### config.mk
export PLATFORM = asap7
export DESIGN_NAME = mi_arbiter_flat
export DESIGN_NICKNAME = d
export VERILOG_FILES = /design/src/rtl/mi_arbiter_if.sv /design/src/rtl/mi_arbiter.sv /design/src/flat_wrapper.sv
export SDC_FILE = /design/constraint.sdc
export NUM_CORES = 1
export LEC_CHECK = 0
export BUFFER_PORTS_ARGS = -buffer_cell BUFx2_ASAP7_75t_R
export CORE_ASPECT_RATIO = 0.5
export CORE_MARGIN = 3
export CORE_UTILIZATION = 35
export CORNER = BC
export DETAILED_ROUTE_END_ITERATION = 6
export MAX_ROUTING_LAYER = M5
export PLACE_DENSITY = 0.95
export SLEW_MARGIN = 20
export SYNTH_ARGS = -nofsm -noshare
export SYNTH_HDL_FRONTEND = slang
export SYNTH_SLANG_ARGS = --single-unit
### constraint.sdc
# times in ps, capacitances in fF
create_clock -name i_clk -period 240 [get_ports i_clk]
set_input_delay 24 -clock i_clk [delete_from_list [all_inputs] [get_ports i_clk]]
set_output_delay 24 -clock i_clk [all_outputs]
set_load 0.5 [all_outputs]
### src/rtl/mi_arbiter_if.sv
// Memory-interface (mi_*) bundle for one command/data link.
// "master" drives commands and write data.
// "slave" accepts commands and returns ready, write acks and read data.
interface mi_arbiter_if #(
    parameter int ADDR_WIDTH = 32,
    parameter int LEN_WIDTH  = 7
);
    logic [ADDR_WIDTH-1:0] addr;
    logic [LEN_WIDTH-1:0]  len;
    logic                  rw;
    logic                  valid;
    logic                  ready;
    logic [31:0]           wdata;
    logic                  wack;
    logic [31:0]           rdata;
    logic                  rstb;

    modport master (
        output addr, len, rw, valid, wdata,
        input  ready, wack, rdata, rstb
    );

    modport slave (
        input  addr, len, rw, valid, wdata,
        output ready, wack, rdata, rstb
    );
endinterface

### src/rtl/mi_arbiter.sv
// Two-port memory-interface arbiter.
// Port 0 is the memory tester and port 1 is the video DMA.
// One port is granted per command. The grant is held until every beat of the
// burst has completed. Write acks and read strobes are steered only to the owner.
module mi_arbiter #(
    parameter int ADDR_WIDTH = 32,
    parameter int LEN_WIDTH  = 7,
    parameter int FIXED_PRIO = 0
) (
    input  logic                i_clk,
    input  logic                i_rst_n,
    input  logic [1:0]          i_en,
    mi_arbiter_if.slave         io_p0,
    mi_arbiter_if.slave         io_p1,
    mi_arbiter_if.master        io_m,
    output logic                o_owner,
    output logic                o_busy
);

    typedef enum logic [1:0] {
        ST_IDLE = 2'd0,
        ST_CMD  = 2'd1,
        ST_DATA = 2'd2
    } state_t;

    localparam bit                   LP_FIXED    = (FIXED_PRIO != 0);
    localparam logic [LEN_WIDTH-1:0] LP_CNT_ZERO = {LEN_WIDTH{1'b0}};
    localparam logic [LEN_WIDTH-1:0] LP_CNT_ONE  = {{(LEN_WIDTH-1){1'b0}}, 1'b1};

    state_t                 r_state;
    state_t                 w_state_nxt;
    logic                   r_owner;
    logic                   w_owner_nxt;
    logic                   r_last;
    logic                   w_last_nxt;
    logic [LEN_WIDTH-1:0]   r_cnt;
    logic [LEN_WIDTH-1:0]   w_cnt_nxt;
    logic                   r_rw;
    logic                   w_rw_nxt;

    logic [1:0]             w_req;
    logic                   w_grant;
    logic                   w_beat;
    logic                   w_busy;
    logic                   w_in_cmd;
    logic [ADDR_WIDTH-1:0]  w_addr;

    // Requests are qualified by the enables; enables are looked at only here.
    assign w_req = {io_p1.valid & i_en[1], io_p0.valid & i_en[0]};

    // The burst direction is latched at grant time. A requester may present
    // its next command as soon as it sees ready, so we cannot rely on its rw
    // during the data phase.
    assign w_beat = r_rw ? io_m.rstb : io_m.wack;

    assign w_busy   = (r_state != ST_IDLE);
    assign w_in_cmd = (r_state == ST_CMD);

    // Choose the winner among the active requests. On a tie, round-robin
    // picks the port that was not granted last; fixed priority picks port 1.
    always_comb begin
        w_grant = 1'b0;
        if (w_req == 2'b11) begin
            if (LP_FIXED) begin
                w_grant = 1'b1;
            end else begin
                w_grant = ~r_last;
            end
        end else if (w_req[1]) begin
            w_grant = 1'b1;
        end else begin
            w_grant = 1'b0;
        end
    end

    // Next-state logic: arbitrate, hand off the command, then count beats.
    // The counter holds the beats remaining minus one, so the beat seen with
    // a zero count is the last one. A full-length burst never wraps.
    always_comb begin
        w_state_nxt = r_state;
        w_owner_nxt = r_owner;
        w_last_nxt  = r_last;
        w_cnt_nxt   = r_cnt;
        w_rw_nxt    = r_rw;
        case (r_state)
            ST_IDLE: begin
                if (w_req != 2'b00) begin
                    w_owner_nxt = w_grant;
                    w_cnt_nxt   = w_grant ? io_p1.len : io_p0.len;
                    w_rw_nxt    = w_grant ? io_p1.rw  : io_p0.rw;
                    w_state_nxt = ST_CMD;
                end else begin
                    w_state_nxt = ST_IDLE;
                end
            end
            ST_CMD: begin
                if (io_m.ready) begin
                    if (w_beat) begin
                        if (r_cnt == LP_CNT_ZERO) begin
                            w_last_nxt  = r_owner;
                            w_state_nxt = ST_IDLE;
                        end else begin
                            w_cnt_nxt   = r_cnt - LP_CNT_ONE;
                            w_state_nxt = ST_DATA;
                        end
                    end else begin
                        w_state_nxt = ST_DATA;
                    end
                end else begin
                    w_state_nxt = ST_CMD;
                end
            end
            ST_DATA: begin
                if (w_beat) begin
                    if (r_cnt == LP_CNT_ZERO) begin
                        w_last_nxt  = r_owner;
                        w_state_nxt = ST_IDLE;
                    end else begin
                        w_cnt_nxt   = r_cnt - LP_CNT_ONE;
                        w_state_nxt = ST_DATA;
                    end
                end else begin
                    w_state_nxt = ST_DATA;
                end
            end
            default: begin
                w_state_nxt = ST_IDLE;
            end
        endcase
    end

    // State and grant registers. Port 0 wins the first tie after reset.
    always_ff @(posedge i_clk) begin
        if (!i_rst_n) begin
            r_state <= ST_IDLE;
            r_owner <= 1'b0;
            r_last  <= 1'b1;
            r_cnt   <= LP_CNT_ZERO;
            r_rw    <= 1'b0;
        end else begin
            r_state <= w_state_nxt;
            r_owner <= w_owner_nxt;
            r_last  <= w_last_nxt;
            r_cnt   <= w_cnt_nxt;
            r_rw    <= w_rw_nxt;
        end
    end

    // Command path to the controller, muxed from the current owner.
    assign w_addr      = r_owner ? io_p1.addr : io_p0.addr;
    assign io_m.addr   = w_addr;
    assign io_m.len    = r_owner ? io_p1.len   : io_p0.len;
    assign io_m.rw     = r_owner ? io_p1.rw    : io_p0.rw;
    assign io_m.wdata  = r_owner ? io_p1.wdata : io_p0.wdata;
    assign io_m.valid  = w_in_cmd;

    // Handshake and strobes go back only to the owner. Strobes outside a
    // grant are dropped.
    assign io_p0.ready = w_in_cmd & ~r_owner & io_m.ready;
    assign io_p1.ready = w_in_cmd &  r_owner & io_m.ready;
    assign io_p0.wack  = io_m.wack & ~r_owner & w_busy;
    assign io_p1.wack  = io_m.wack &  r_owner & w_busy;
    assign io_p0.rstb  = io_m.rstb & ~r_owner & w_busy;
    assign io_p1.rstb  = io_m.rstb &  r_owner & w_busy;
    assign io_p0.rdata = io_m.rdata;
    assign io_p1.rdata = io_m.rdata;

    assign o_owner = r_owner;
    assign o_busy  = w_busy;

endmodule

### src/flat_wrapper.sv
// flat-port wrapper written by rule: the top's interface ports become plain ports
module mi_arbiter_flat 
#(
    parameter int ADDR_WIDTH = 32,
    parameter int LEN_WIDTH  = 7,
    parameter int FIXED_PRIO = 0
)
  (i_clk, i_rst_n, i_en, o_owner, o_busy, io_p0_addr, io_p0_len, io_p0_rw, io_p0_valid, io_p0_wdata, io_p0_ready, io_p0_wack, io_p0_rdata, io_p0_rstb, io_p1_addr, io_p1_len, io_p1_rw, io_p1_valid, io_p1_wdata, io_p1_ready, io_p1_wack, io_p1_rdata, io_p1_rstb, io_m_addr, io_m_len, io_m_rw, io_m_valid, io_m_wdata, io_m_ready, io_m_wack, io_m_rdata, io_m_rstb);
  mi_arbiter_if #(.ADDR_WIDTH(ADDR_WIDTH), .LEN_WIDTH(LEN_WIDTH)) io_p0_i ();
  mi_arbiter_if #(.ADDR_WIDTH(ADDR_WIDTH), .LEN_WIDTH(LEN_WIDTH)) io_p1_i ();
  mi_arbiter_if #(.ADDR_WIDTH(ADDR_WIDTH), .LEN_WIDTH(LEN_WIDTH)) io_m_i ();
  input  logic i_clk;
  input  logic i_rst_n;
  input  logic [1:0] i_en;
  output logic o_owner;
  output logic o_busy;
  input wire logic [$bits(io_p0_i.addr)-1:0] io_p0_addr;
  input wire logic [$bits(io_p0_i.len)-1:0] io_p0_len;
  input wire logic [$bits(io_p0_i.rw)-1:0] io_p0_rw;
  input wire logic [$bits(io_p0_i.valid)-1:0] io_p0_valid;
  input wire logic [$bits(io_p0_i.wdata)-1:0] io_p0_wdata;
  output wire logic [$bits(io_p0_i.ready)-1:0] io_p0_ready;
  output wire logic [$bits(io_p0_i.wack)-1:0] io_p0_wack;
  output wire logic [$bits(io_p0_i.rdata)-1:0] io_p0_rdata;
  output wire logic [$bits(io_p0_i.rstb)-1:0] io_p0_rstb;
  input wire logic [$bits(io_p1_i.addr)-1:0] io_p1_addr;
  input wire logic [$bits(io_p1_i.len)-1:0] io_p1_len;
  input wire logic [$bits(io_p1_i.rw)-1:0] io_p1_rw;
  input wire logic [$bits(io_p1_i.valid)-1:0] io_p1_valid;
  input wire logic [$bits(io_p1_i.wdata)-1:0] io_p1_wdata;
  output wire logic [$bits(io_p1_i.ready)-1:0] io_p1_ready;
  output wire logic [$bits(io_p1_i.wack)-1:0] io_p1_wack;
  output wire logic [$bits(io_p1_i.rdata)-1:0] io_p1_rdata;
  output wire logic [$bits(io_p1_i.rstb)-1:0] io_p1_rstb;
  output wire logic [$bits(io_m_i.addr)-1:0] io_m_addr;
  output wire logic [$bits(io_m_i.len)-1:0] io_m_len;
  output wire logic [$bits(io_m_i.rw)-1:0] io_m_rw;
  output wire logic [$bits(io_m_i.valid)-1:0] io_m_valid;
  output wire logic [$bits(io_m_i.wdata)-1:0] io_m_wdata;
  input wire logic [$bits(io_m_i.ready)-1:0] io_m_ready;
  input wire logic [$bits(io_m_i.wack)-1:0] io_m_wack;
  input wire logic [$bits(io_m_i.rdata)-1:0] io_m_rdata;
  input wire logic [$bits(io_m_i.rstb)-1:0] io_m_rstb;
  assign io_p0_i.addr = io_p0_addr;
  assign io_p0_i.len = io_p0_len;
  assign io_p0_i.rw = io_p0_rw;
  assign io_p0_i.valid = io_p0_valid;
  assign io_p0_i.wdata = io_p0_wdata;
  assign io_p0_ready = io_p0_i.ready;
  assign io_p0_wack = io_p0_i.wack;
  assign io_p0_rdata = io_p0_i.rdata;
  assign io_p0_rstb = io_p0_i.rstb;
  assign io_p1_i.addr = io_p1_addr;
  assign io_p1_i.len = io_p1_len;
  assign io_p1_i.rw = io_p1_rw;
  assign io_p1_i.valid = io_p1_valid;
  assign io_p1_i.wdata = io_p1_wdata;
  assign io_p1_ready = io_p1_i.ready;
  assign io_p1_wack = io_p1_i.wack;
  assign io_p1_rdata = io_p1_i.rdata;
  assign io_p1_rstb = io_p1_i.rstb;
  assign io_m_addr = io_m_i.addr;
  assign io_m_len = io_m_i.len;
  assign io_m_rw = io_m_i.rw;
  assign io_m_valid = io_m_i.valid;
  assign io_m_wdata = io_m_i.wdata;
  assign io_m_i.ready = io_m_ready;
  assign io_m_i.wack = io_m_wack;
  assign io_m_i.rdata = io_m_rdata;
  assign io_m_i.rstb = io_m_rstb;
  mi_arbiter #(.ADDR_WIDTH(ADDR_WIDTH), .LEN_WIDTH(LEN_WIDTH), .FIXED_PRIO(FIXED_PRIO)) u_core (.i_clk(i_clk), .i_rst_n(i_rst_n), .i_en(i_en), .io_p0(io_p0_i), .io_p1(io_p1_i), .io_m(io_m_i), .o_owner(o_owner), .o_busy(o_busy));
endmodule
Word-level counts from Yosys, hierarchy flattened:

Cells that the tools add are included.

* register bits: 12
* input port bits: 185
* output and inout bits: 145
* logic and storage cells: 59

* add/subtract/negate cells: 1
* equal/unequal tests: 5
* multiplexer cells: 23
* bitwise operators: 16
* reduce and logical (&&, ||, !) cells: 9

Operators by type and width (count)
* two-way mux 32 bit: 2
* two-way mux 7 bit: 6
* one-hot mux 7 bit (3 select lines): 1
* bitwise AND 1 bit: 14
* two-way mux 1 bit: 9
* zero test 7 bit: 1
* subtractor 7 x 1 -> 7 bit, second input constant: 1
* two-way mux 2 bit: 3
* one-hot mux 2 bit (3 select lines): 1
* nonzero test 2 bit: 3
* == test 2 bit, second input constant: 2
* AND reduction 2 bit: 2
* AND reduction 3 bit: 1
* nonzero test 3 bit: 1
* == test 2 x 1 -> 1 bit, second input constant: 1
* zero test 2 bit: 1
* inequality test 2 x 1 -> 1 bit, second input constant: 1
* inequality test 2 bit, second input constant: 1
* inverter 1 bit: 2
* one-hot mux 1 bit (2 select lines): 1

Logic depth before layout (Yosys ltp):

Gate-level depths: netlist of run 1.

* depth in word-level cells: 6
* mapped depth: 7
* gate-level depth less buffers: 5

Worst setup path after synthesis of run 1:

OpenSTA, ideal clock, no wires.

* path kind: register to register
* from: register u_core.r_cnt[0]
* to: register u_core.r_cnt[6]
* setup time: 10.1 ps
* arrival: 172.3 ps
* path slack: 57.6 ps
* cell stages (with the launch flop): 6
* buffers on the path: 0
* period minus slack after synthesis: 182.4 ps
* cells stage by stage: DFFHQNx1 AND4x2 AND3x1 XNOR2x2 OA211x2 OA211x2

* word-level cells in the longest chain between the ends: 5
* elaborated cells on any way between the ends: 6

RTL lines
* start: declaration: RTL line mi_arbiter.sv:36 `logic [LEN_WIDTH-1:0] r_cnt;`
* start signal: assignment: RTL line mi_arbiter.sv:144 `r_cnt <= w_cnt_nxt;`
* subtractor 7 x 1 -> 7 bit / zero test 7 bit (equally long branches)
* two-way mux 7 bit *: RTL line mi_arbiter.sv:99, mi_arbiter.sv:115
* two-way mux 7 bit *: RTL line mi_arbiter.sv:114 `if (w_beat) begin`
* two-way mux 7 bit: RTL line mi_arbiter.sv:97 `if (io_m.ready) begin`
* one-hot mux 7 bit (3 select lines) *: RTL line mi_arbiter.sv:85 `case (r_state)`

Mark *: on every way between the ends. The rest lies on a longest branch, timed or not. The select of a mux whose other input is x is not followed.
A chain may end at the register's enable or synchronous reset.

Final worst setup path of run 1:

* from: register u_core.r_owner (netlist: u_core.o_owner)
* to: output port io_m_len[6]

* word-level cells in the longest chain between the ends: 1

RTL lines
* start: declaration: RTL line mi_arbiter.sv:32 `logic r_owner;`
* start signal: assignment: RTL line mi_arbiter.sv:142 `r_owner <= w_owner_nxt;`
* two-way mux 7 bit: RTL line mi_arbiter.sv:152 `assign io_m.len = r_owner ? io_p1.len : io_p0.len;`
* end: declaration: RTL line flat_wrapper.sv:36 `output wire logic [$bits(io_m_i.len)-1:0] io_m_len;`

No other way between the ends.

==> results.md, run 1 <==
- Die ar.: 252 um^2
- Worst setup startpoint: u_core.o_owner$_SDFFE_PN0P_
- R2r worst-path depth: 5
- Final Hold Fails: 0
- Clk buf depth: 2
- Slack of the worst reg-to-reg path: 55 ps
- M3 wire len: around 650 um
- Final Skew: 1.45 ps
- Worst slack, placed: 52.1 ps
- Critical path's slowest cell: DFFHQNx1
- Critical-path cell list: BUFx6f > AND2x2 > AO21x1 > BUFx2
- Netlist cell types: 29
- Least-Margin Pin Slew: 118 ps
- Syn nets: 524
- Setup bufs post-CTS: 0
- Ys flop type: DFFHQNx1
- Syn Area/Cell: 0.0960 um^2
- Port-buffer cells: about 230
- Critical Path Fanout Max: 76
- Post-synthesis sequential area ratio: 10.8%
- WP data arrival: 207 ps
- Routability cong.: 0.612
- Reg clk slew, reported paths: around 13 ps
- Routed Antenna Nets: 0
- Root Buffer: BUFx4
- Layout cell share with drive strength beyond 1: 70.3%
- Leakage power: roughly 31 nW
- Number of remaining DRC errors: 0
- Critical path type: flop to output pin
- N_diodes: 0
- Routed vias/inst: 6.97
- Unrepaired setup endpoints after global routing: false
- Die Ht: 12.8 um
- Final setup vio count: 0
- CP required: 216 ps
- Area contributors post-synth: AND2x2 22%, AO21x1 21%, BUFx2 18%
- Num CTS Buffers: 3
- Critical Path Start Type: flop
- Highest clock rate: 4.33 GHz
- Row cnt: 24
- Maxcap violations: 0
- Worst hold path type: input pin to flop
- Pwr dens: 11700 nW/um^2
- Share of the synthesized area in the top cell type: 22.3%
- WL M2: 464 um
- DR iter-0 viols: 84
- Largest net degree at the start of global routing: 77
- VDD IR max: 0.00324 V
- Die Span X: 19.6 um
- Commonest non-fill, non-tap cells in the layout: 233 x BUFx2, 83 x AND2x2, 77 x AO21x1, 15 x AND3x1, 12 x DFFHQNx1
- CTS Sinks: 12
- Setup ws final: 9.30 ps
- Pins Over Slew Limit: 0
- Nets@finish: 681
- Commonest non-fill, non-tap cell in the layout: BUFx2
- Asr flop ratio synth: 0%
- PostCTS Resize Cnt: 0
- Pwr Total: 0.533 mW
- Placed wire-length estimate: between 1000 and 1500 um
- CP endpoint kind: output pin
- Area leader, netlist: AND2x2
- P&R area growth vs syn: 39.7%
- Status: finished, final reports clean
- Hold Buf Count CTS: 0
- Initial core utilization: 36.9%
- Core area: 88.2 um^2
- Vias in the first global route: ~3400
- Cells after Synth: roughly 340
- Final period util: 96.1%
- Beginning of the worst register-to-register path: u_core.r_cnt[0]$_SDFFE_PN0P_
- First-pass GRT wire length: 2220 um
- #FFs+latches synth: 12
- CTS tree: done
- GRT Overall Usage: about a tenth
- M4 wire len: 211 um
- Yosys warning total: 1
- FF-to-FF End: u_core.r_cnt[3]$_SDFFE_PN0P_
- Post-layout min period: 231 ps
- Routed WL: 1630 um
- Clock Latency Late Sink: 36 ps
- CP endpoint: io_m_len[6]
- Slew HR: 63.2%
- H-tree levels: 1
- Setup TNS Final: 0 ps
- Max incr delay on CP: roughly 43 ps
- First-pass detailed-route iteration total: 6
- GRT overflow: 0
- Via count: 3787
- Synth Cell Area: 32.5 um^2
- Drt wl/cell: 3.00 um
- IO Pins: 330
==> final cells by class <==
type	instances	area [um^2]
fillers	451	42.7
inverters	6	0.277
repair buffers	238	17.6
flip-flops and latches	12	3.50
clock buffers	4	0.423
well taps	48	1.40
multi-input cells	235	22.3
==> worst max-delay path, delay by kind of cell (launching register included) <==
family	cells	cell delay (ps)
AND/OR/NAND/NOR	1	36
buffers and inverters	2	41
flip-flops	1	43
AO/OA/AOI/OAI	1	17
==> report_power, final <==
part           switching [mW]  leakage (nW)  total, mW  internal, mW
registers              0.0175          1.90      0.111        0.0931
logic                   0.138          28.6      0.356         0.218
clock network          0.0264         0.315     0.0662        0.0398
==> state kept, by name (all words and copies together), names as in the netlist <==
register / count
u_core.r_rw: 1
u_core.r_state: 2
u_core.r_cnt: 7
u_core.o_owner: 1
u_core.r_last: 1
==> logic make-up (layout without fill, tap and decap cells) <==
logic type      after synthesis  count (layout)  synth area share, %
simple gates                123             123                 34.1
xor+xnor                      5               5                 2.51
buf+inv                      92             248                 20.8
compound gates              107             107                 31.9
flops                        12              12                 10.8
==> Yosys cell counts (2+ instances only) <==
| master | instances |
|---|---|
| INVx1 | 6 |
| BUFx2 | 82 |
| BUFx6f | 3 |
| AO221x1 | 2 |
| XNOR2x2 | 3 |
| OR3x1 | 10 |
| OAI21x1 | 8 |
| AND3x1 | 15 |
| AO21x1 | 77 |
| DFFHQNx1 | 12 |
| NAND3x1 | 2 |
| AOI21x1 | 2 |
| AND2x2 | 83 |
| OA211x2 | 10 |
| OA21x2 | 4 |
| AND5x1 | 2 |
| NAND2x1 | 6 |
==> stage by stage <==
stage	utilization, %	hold slack [ps]	instances	area [um^2]
after detailed placement	51.1	43.7	539	45.1
final	51.6	4.11	543	45.5
after global routing	51.6	5.14	543	45.5
after floorplan	-	37.5	339	32.5
after CTS	51.6	3.73	543	45.5
after global placement	51.1	42.9	539	45.1
==> per-layer routing <==
layer	vias to the layer above	global-route usage [%]	part of all wire, %
M7	-	-	0
M6	0	-	0
M5	0	6.52	18
M4	281	3.86	13
M3	373	13.5	40
M2	1732	12.1	28
M1	1401	-	-
==> how the worst min path moves through the flow <==
stage,from,end,slack (ps),cells past startpoint
after detailed placement,i_rst_n,u_core.r_last$_SDFFE_PN1P_,44,2
final,i_rst_n,u_core.r_last$_SDFFE_PN1P_,4,2
after global routing,i_rst_n,u_core.r_last$_SDFFE_PN1P_,5,2
after global placement,i_rst_n,u_core.r_last$_SDFFE_PN1P_,43,2
after CTS,i_rst_n,u_core.r_last$_SDFFE_PN1P_,4,2
after floorplan,i_rst_n,u_core.r_last$_SDFFE_PN1P_,37,2
No activity file was read; power rests on OpenSTA's default activity.
==> run 2: changes to the inputs <==
Settings changed: PLACE_DENSITY 0.95 to 0.88.
==> run 2 against run 1 <==
- final area is 0.26% lower
- hold slack better by 1.9 ps
- combinational power is 1% lower
- worst setup slack worse by 0.42 ps
- critical path type unchanged
- highest routed layer unchanged
==> results.md, run 2 (synthesized netlist as in run 1, its figures left out) <==
- Status: finished, final reports clean
- Layout cell share with drive strength beyond 1: 70.3% (unchanged)
- Routed vias/inst: 7.01 (+0.55%)
- Unrepaired setup endpoints after global routing: false
- Worst hold path type: input pin to flop
- Combinational share of power: 66.1% (-0.7 points)
- Critical path type: flop to output pin
- R2r worst-path depth: 4 (-1)
- Via count: 3808 (+0.55%)
- M3 wire len: 690 um (+5.5%)
- H-tree levels: 1 (unchanged)
- Switching share of power: 34.3% (+0.15 points)
- Commonest non-fill, non-tap cell in the layout: BUFx2
- WHS Path Cells: 2 (unchanged)
- IO Pins: 330 (unchanged)
- Maxcap violations: 0 (unchanged)
- VDD IR max: 0.00315 V (-2.8%)
- Final Hold Fails: 0 (unchanged)
- Critical Path Start Type: flop
- Critical-path cell list: INVx2 > BUFx6f > AO21x1 > BUFx2
- Port-buffer cells: 233 (unchanged)
- Critical path's slowest cell: DFFHQNx1
- M4 wire len: 207 um (-1.9%)
- Fin util: 51.4% (-0.13 points)
- DR iter-0 viols: 85 (+1.2%)
- Slack of the worst reg-to-reg path: 37 ps (-18 ps)
- Pins Over Slew Limit: 0 (unchanged)
- PostCTS Resize Cnt: 0 (unchanged)
- Final period util: 96.3% (+0.18 points)
- First-pass detailed-route iteration total: 2 (-4)
- GRT overflow: 0 (unchanged)
- Bufs and invs on worst path: 3 (+1)
- FF-to-FF End: u_core.r_cnt[4]$_SDFFE_PN0P_
- Routed WL: 1650 um (+1.3%)
- Commonest non-fill, non-tap cells in the layout: 233 x BUFx2, 83 x AND2x2, 77 x AO21x1, 15 x AND3x1, 12 x DFFHQNx1
- Largest net degree at the start of global routing: 78 (+1.3%)
- Number of remaining DRC errors: 0 (unchanged)
- First-pass GRT wire length: 2260 um (+1.8%)
- CP required: 216 ps (about the same)
- Initial core utilization: 36.9% (unchanged)
- Net Switching: 0.182 mW (+0.21%)
- Setup TNS Final: 0 ps (unchanged)
- Max incr delay on CP: 60 ps (+17 ps)
- Root Buffer: BUFx4
- Clock Latency Late Sink: 37 ps (about the same)
- Critical Path Fanout Max: 77 (+1.3%)
- WL M2: 480 um (+3.4%)
- Die Ht: 12.8 um (unchanged)
- N_diodes: 0 (unchanged)
- Hold EP: u_core.r_last$_SDFFE_PN1P_
- Least-Margin Pin Slew: 106 ps (-11.8 ps)
- Row cnt: 24 (unchanged)
- CTS Sinks: 12 (unchanged)
- Clk buf depth: 2 (unchanged)
- Biggest regs: u_core.r_cnt: 7 flops, u_core.r_state: 2 flops
- Largest delay share family, worst path: flip-flops
- Placed wire-length estimate: 1470 um (about the same)
- Routability cong.: 0.605 (-1.1%)
- Hold wc startpoint: i_rst_n
- Pwr dens: 11700 nW/um^2 (about the same)
- Biggest register: u_core.r_cnt
- CTS tree: done
- Highest clock rate: 4.33 GHz (-0.18%)
- Worst setup startpoint: u_core.o_owner$_SDFFE_PN0P_
- GRT Overall Usage: 9.54% (+0.13 points)
- Setup bufs post-CTS: 0 (unchanged)
- Slew HR: 66.8% (+3.7 points)
- Vias in the first global route: 3436 (-0.087%)
- Num CTS Buffers: 3 (unchanged)
- Beginning of the worst register-to-register path: u_core.r_state[0]$_SDFF_PN0_
- P&R area growth vs syn: 39.4%
- Die Span X: 19.6 um (unchanged)
- Clock Power Share: 12.6% (+0.2 points)
- Die ar.: 252 um^2 (unchanged)
- Post-layout min period: 231 ps (+0.420 ps)
- Drt wl/cell: 3.04 um (+1.3%)
- CP endpoint kind: output pin
- Hold Buf Count CTS: 0 (unchanged)
- Nets@finish: 681 (unchanged)
- Final Skew: 1.21 ps (-0.242 ps)
- Fillcell total: 475 (+5.3%)
- Leakage power: 30.7 nW (-0.48%)
- Final setup vio count: 0 (unchanged)
- Reg clk slew, reported paths: 13 ps (about the same)
- Pint: 0.349 mW (-0.44%)
- Routed Antenna Nets: 0 (unchanged)
- Max reg flops: 7 (unchanged)
- Core area: 88.2 um^2 (unchanged)
- Sequential share of power: 21.2% (+0.4 points)
- WP data arrival: 207 ps (about the same)
-- run 2: worst reg2reg max path, delay by kind of cell (launching register included) --
| kind | cells | stage delay, ps |
|---|---|---|
| DFF | 1 | 68 |
| AOI/OAI and AO/OA | 3 | 86 |
| xor gates and xnor gates | 1 | 48 |
-- run 2: worst max path at each step --
stage                                   endpoint  slack (ps)  depth (start not counted)
detailed placement  u_core.r_cnt[5]$_SDFFE_PN0P_          35                          4
CTS                                io_m_addr[31]          14                          4
finish                            io_m_wdata[26]           9                          4
global placement    u_core.r_cnt[4]$_SDFFE_PN0P_          39                          4
global route                      io_m_wdata[25]           5                          4
floorplan           u_core.r_cnt[6]$_SDFFE_PN0P_          58                          5
-- run 2: cell type report --
cell class	instances	area, um^2	share of cell area, %
clock buffers	4	0.423	0.932
multi-input cells	235	22.3	49.1
repair buffers	238	17.5	38.5
well taps	48	1.40	3.09
inverters	6	0.277	0.611
flip-flops and latches	12	3.50	7.71
-- run 2: per-stage QoR --
step / power [mW] / hold slack [ps] / instance area (um^2) / setup slack [ps] / std cells
3_5_place_dp: 0.468 / 44.0 / 44.9 / 34.5 / 539
6_report: 0.532 / 6.03 / 45.4 / 8.88 / 543
4_1_cts: 0.533 / 4.45 / 45.4 / 13.6 / 543
3_3_place_gp: 0.464 / 43.6 / 44.9 / 38.9 / 539
5_1_grt: 0.552 / 6.06 / 45.4 / 5.23 / 543
2_1_floorplan: 0.361 / 37.5 / 32.5 / 57.6 / 339
-- run 2: per-layer routing --
layer  track usage, %  part of all wire (%)  up-vias
M7                  -                     0        -
M6                  -                     0        0
M5               5.85                    17        0
M4               3.81                    13      284
M3               14.1                    42      355
M2               12.5                    29     1768
M1                  -                     -     1401
-- run 2: power groups by stage --
stage | sequential, mW | combinational [mW] | clock (mW)
5_1_grt | 0.114 | 0.367 | 0.0712
2_1_floorplan | 0.110 | 0.251 | 0
3_5_place_dp | 0.115 | 0.353 | 0
6_report | 0.113 | 0.352 | 0.0671
3_3_place_gp | 0.115 | 0.350 | 0
4_1_cts | 0.113 | 0.354 | 0.0671
==> run 3: changes to the inputs <==
Settings changed: CELL_PAD_IN_SITES_DETAIL_PLACEMENT set to 0, CELL_PAD_IN_SITES_GLOBAL_PLACEMENT set to 1, CORE_UTILIZATION 35 to 21, PLACE_DENSITY 0.88 to 0.86.
==> run 3 against run 2 <==
- first-iteration DRC count is 21% lower
- combinational power is essentially flat
- final cell count up 2.8%
- clock-buffer cell count unchanged
- fmax is 2.5% higher
- global-route usage is 2.6 points lower
- utilization shrank 20 points
- worst setup slack gained 5.6 ps
- power about the same
- clock skew down 0.059 ps
- critical path depth did not move
- critical endpoint is now io_m_wdata[27]
- largest power group unchanged
- highest routed layer unchanged
==> results.md, run 3 (synthesized netlist as in run 1, its figures left out) <==
- M4 wire len: 207 um (unchanged)
- Maxcap violations: 0 (unchanged)
- Status: finished, final reports clean
- Setup TNS Final: 0 ps (unchanged)
- Routed vias/inst: 6.69 (-4.6%)
- Least-Margin Pin Slew: 110 ps (+3.51 ps)
- Highest clock rate: 4.44 GHz (+2.5%)
- CP required: 216 ps (about the same)
- Via count: 3734 (-1.9%)
- P&R area growth vs syn: 40.9%
- Routability cong.: 0.619 (+2.3%)
- Commonest non-fill, non-tap cell in the layout: BUFx2
- Die ar.: 349 um^2 (+39%)
- Vias in the first global route: 3550 (+3.3%)
- Row cnt: 31 (+29%)
- Pins Over Slew Limit: 0 (unchanged)
- Drt wl/cell: 3.03 um (-0.57%)
- Critical Path Fanout Max: 59 (-23%)
- Max reg flops: 7 (unchanged)
- H-tree levels: 1 (unchanged)
- Leakage power: 30.8 nW (+0.21%)
- Pwr dens: 11600 nW/um^2 (-1.1%)
- Routed Antenna Nets: 0 (unchanged)
- Port-buffer cells: 233 (unchanged)
- Root Buffer: BUFx4
- Num CTS Buffers: 3 (unchanged)
- Layout cell share with drive strength beyond 1: 70.4% (about the same)
- Core area: 147 um^2 (+67%)
- Clock Latency Late Sink: 36 ps (about the same)
- Placed instance count: 554 (+2.8%)
- Biggest register: u_core.r_cnt
- Final period util: 93.9% (-2.4 points)
- Final setup vio count: 0 (unchanged)
- R2r worst-path depth: 5 (+1)
- Routed WL: 1690 um (+2.2%)
- WHS Path Cells: 2 (unchanged)
- Slew HR: 65.7% (-1.1 points)
- Commonest non-fill, non-tap cells in the layout: 233 x BUFx2, 83 x AND2x2, 77 x AO21x1, 15 x AND3x1, 12 x DFFHQNx1
- First-pass GRT wire length: 2250 um (-0.22%)
- Critical Path Start Type: flop
- N_diodes: 0 (unchanged)
- CTS tree: done
- Nets@finish: 682 (+0.15%)
- Post-layout min period: 225 ps (-5.65 ps)
- Final Skew: 1.15 ps (-0.0589 ps)
- CTS Sinks: 12 (unchanged)
- Worst slack, placed: 51.8 ps (+17.3 ps)
- GRT overflow: 0 (unchanged)
- PostCTS Resize Cnt: 0 (unchanged)
- M3 wire len: 632 um (-8.4%)
- Biggest regs: u_core.r_cnt: 7 flops, u_core.r_state: 2 flops
- WL M2: 464 um (-3.3%)
- Die Ht: 14.8 um (+15%)
- Hold Buf Count CTS: 0 (unchanged)
- WP data arrival: 201 ps (-6 ps)
- Setup ws final: 14.5 ps (+5.65 ps)
- Initial core utilization: 22.2% (-15 points)
- Post-Layout Cell Count: 558 (+2.8%)
- GRT Overall Usage: 6.89% (-2.6 points)
- IO Pins: 330 (unchanged)
- Worst hold path type: input pin to flop
- Die Span X: 23.6 um (+20%)
- First-pass detailed-route iteration total: 4 (+2)
- Unrepaired setup endpoints after global routing: false
- Final Hold Fails: 0 (unchanged)
- DR iter-0 viols: 67 (-21%)
- CP endpoint kind: output pin
- Critical path type: flop to output pin
- Largest net degree at the start of global routing: 60 (-23%)
- Setup bufs post-CTS: 0 (unchanged)
- Reg clk slew, reported paths: 13 ps (about the same)
- Number of remaining DRC errors: 0 (unchanged)
- Clk buf depth: 2 (unchanged)
- Placed wire-length estimate: 1520 um (+3.4%)
- VDD IR max: 0.00295 V (-6.3%)
==> run 3: through the flow <==
stage               hold WS [ps]  util, %  power, mW  instance area, um^2
finish                      4.61     31.2      0.532                 45.9
global route                5.54     31.2      0.553                 45.9
CTS                         4.28     31.2      0.536                 45.9
detailed placement          44.3     30.9      0.471                 45.4
global placement            44.6     30.9      0.470                 45.4
floorplan                   37.5        -      0.361                 32.5
==> run 3: area by class of cell <==
cell class / count / area, um^2
Fill cell: 716 / 101
Multi-Input combinational cell: 235 / 22.3
Timing Repair Buffer: 239 / 17.6
Sequential cell: 12 / 3.50
Tap cell: 62 / 1.81
Clock buffer: 4 / 0.423
Inverter: 6 / 0.277
==> run 3: where the power goes <==
group	leakage (nW)	switching (mW)	internal (mW)	total (mW)
clock network	0.315	0.0266	0.0398	0.0664
registers	1.90	0.0169	0.0931	0.110
logic	28.6	0.138	0.217	0.355
total	30.8	0.182	0.350	0.532
==> run 3: path summary, 6_finish.rpt <==
path | startpoint | endpoint | slack, ps
worst min-delay path | i_rst_n | u_core.r_last$_SDFFE_PN1P_ | 5
worst max register to register | u_core.r_cnt[0]$_SDFFE_PN0P_ | u_core.r_cnt[4]$_SDFFE_PN0P_ | 57
worst min register to register | u_core.r_last$_SDFFE_PN1P_ | u_core.r_last$_SDFFE_PN1P_ | 50
worst max-delay path | u_core.o_owner$_SDFFE_PN0P_ | io_m_wdata[27] | 15
==> run 3: layer usage <==
layer  vias to the layer above  part of all wire (%)  track usage (%)
M3                         351                    37             9.23
M1                        1403                     -                -
M6                           0                     0                -
M2                        1681                    27             8.63
M7                           -                     0                -
M5                           0                    23             6.03
M4                         299                    12             2.76
==> run 3: worst max-delay path: stages, from the launching register on <==
cell and delay [ps]:
DFFHQNx1 43, BUFx3 39, AND2x2 33, AO21x1 18, BUFx2 15
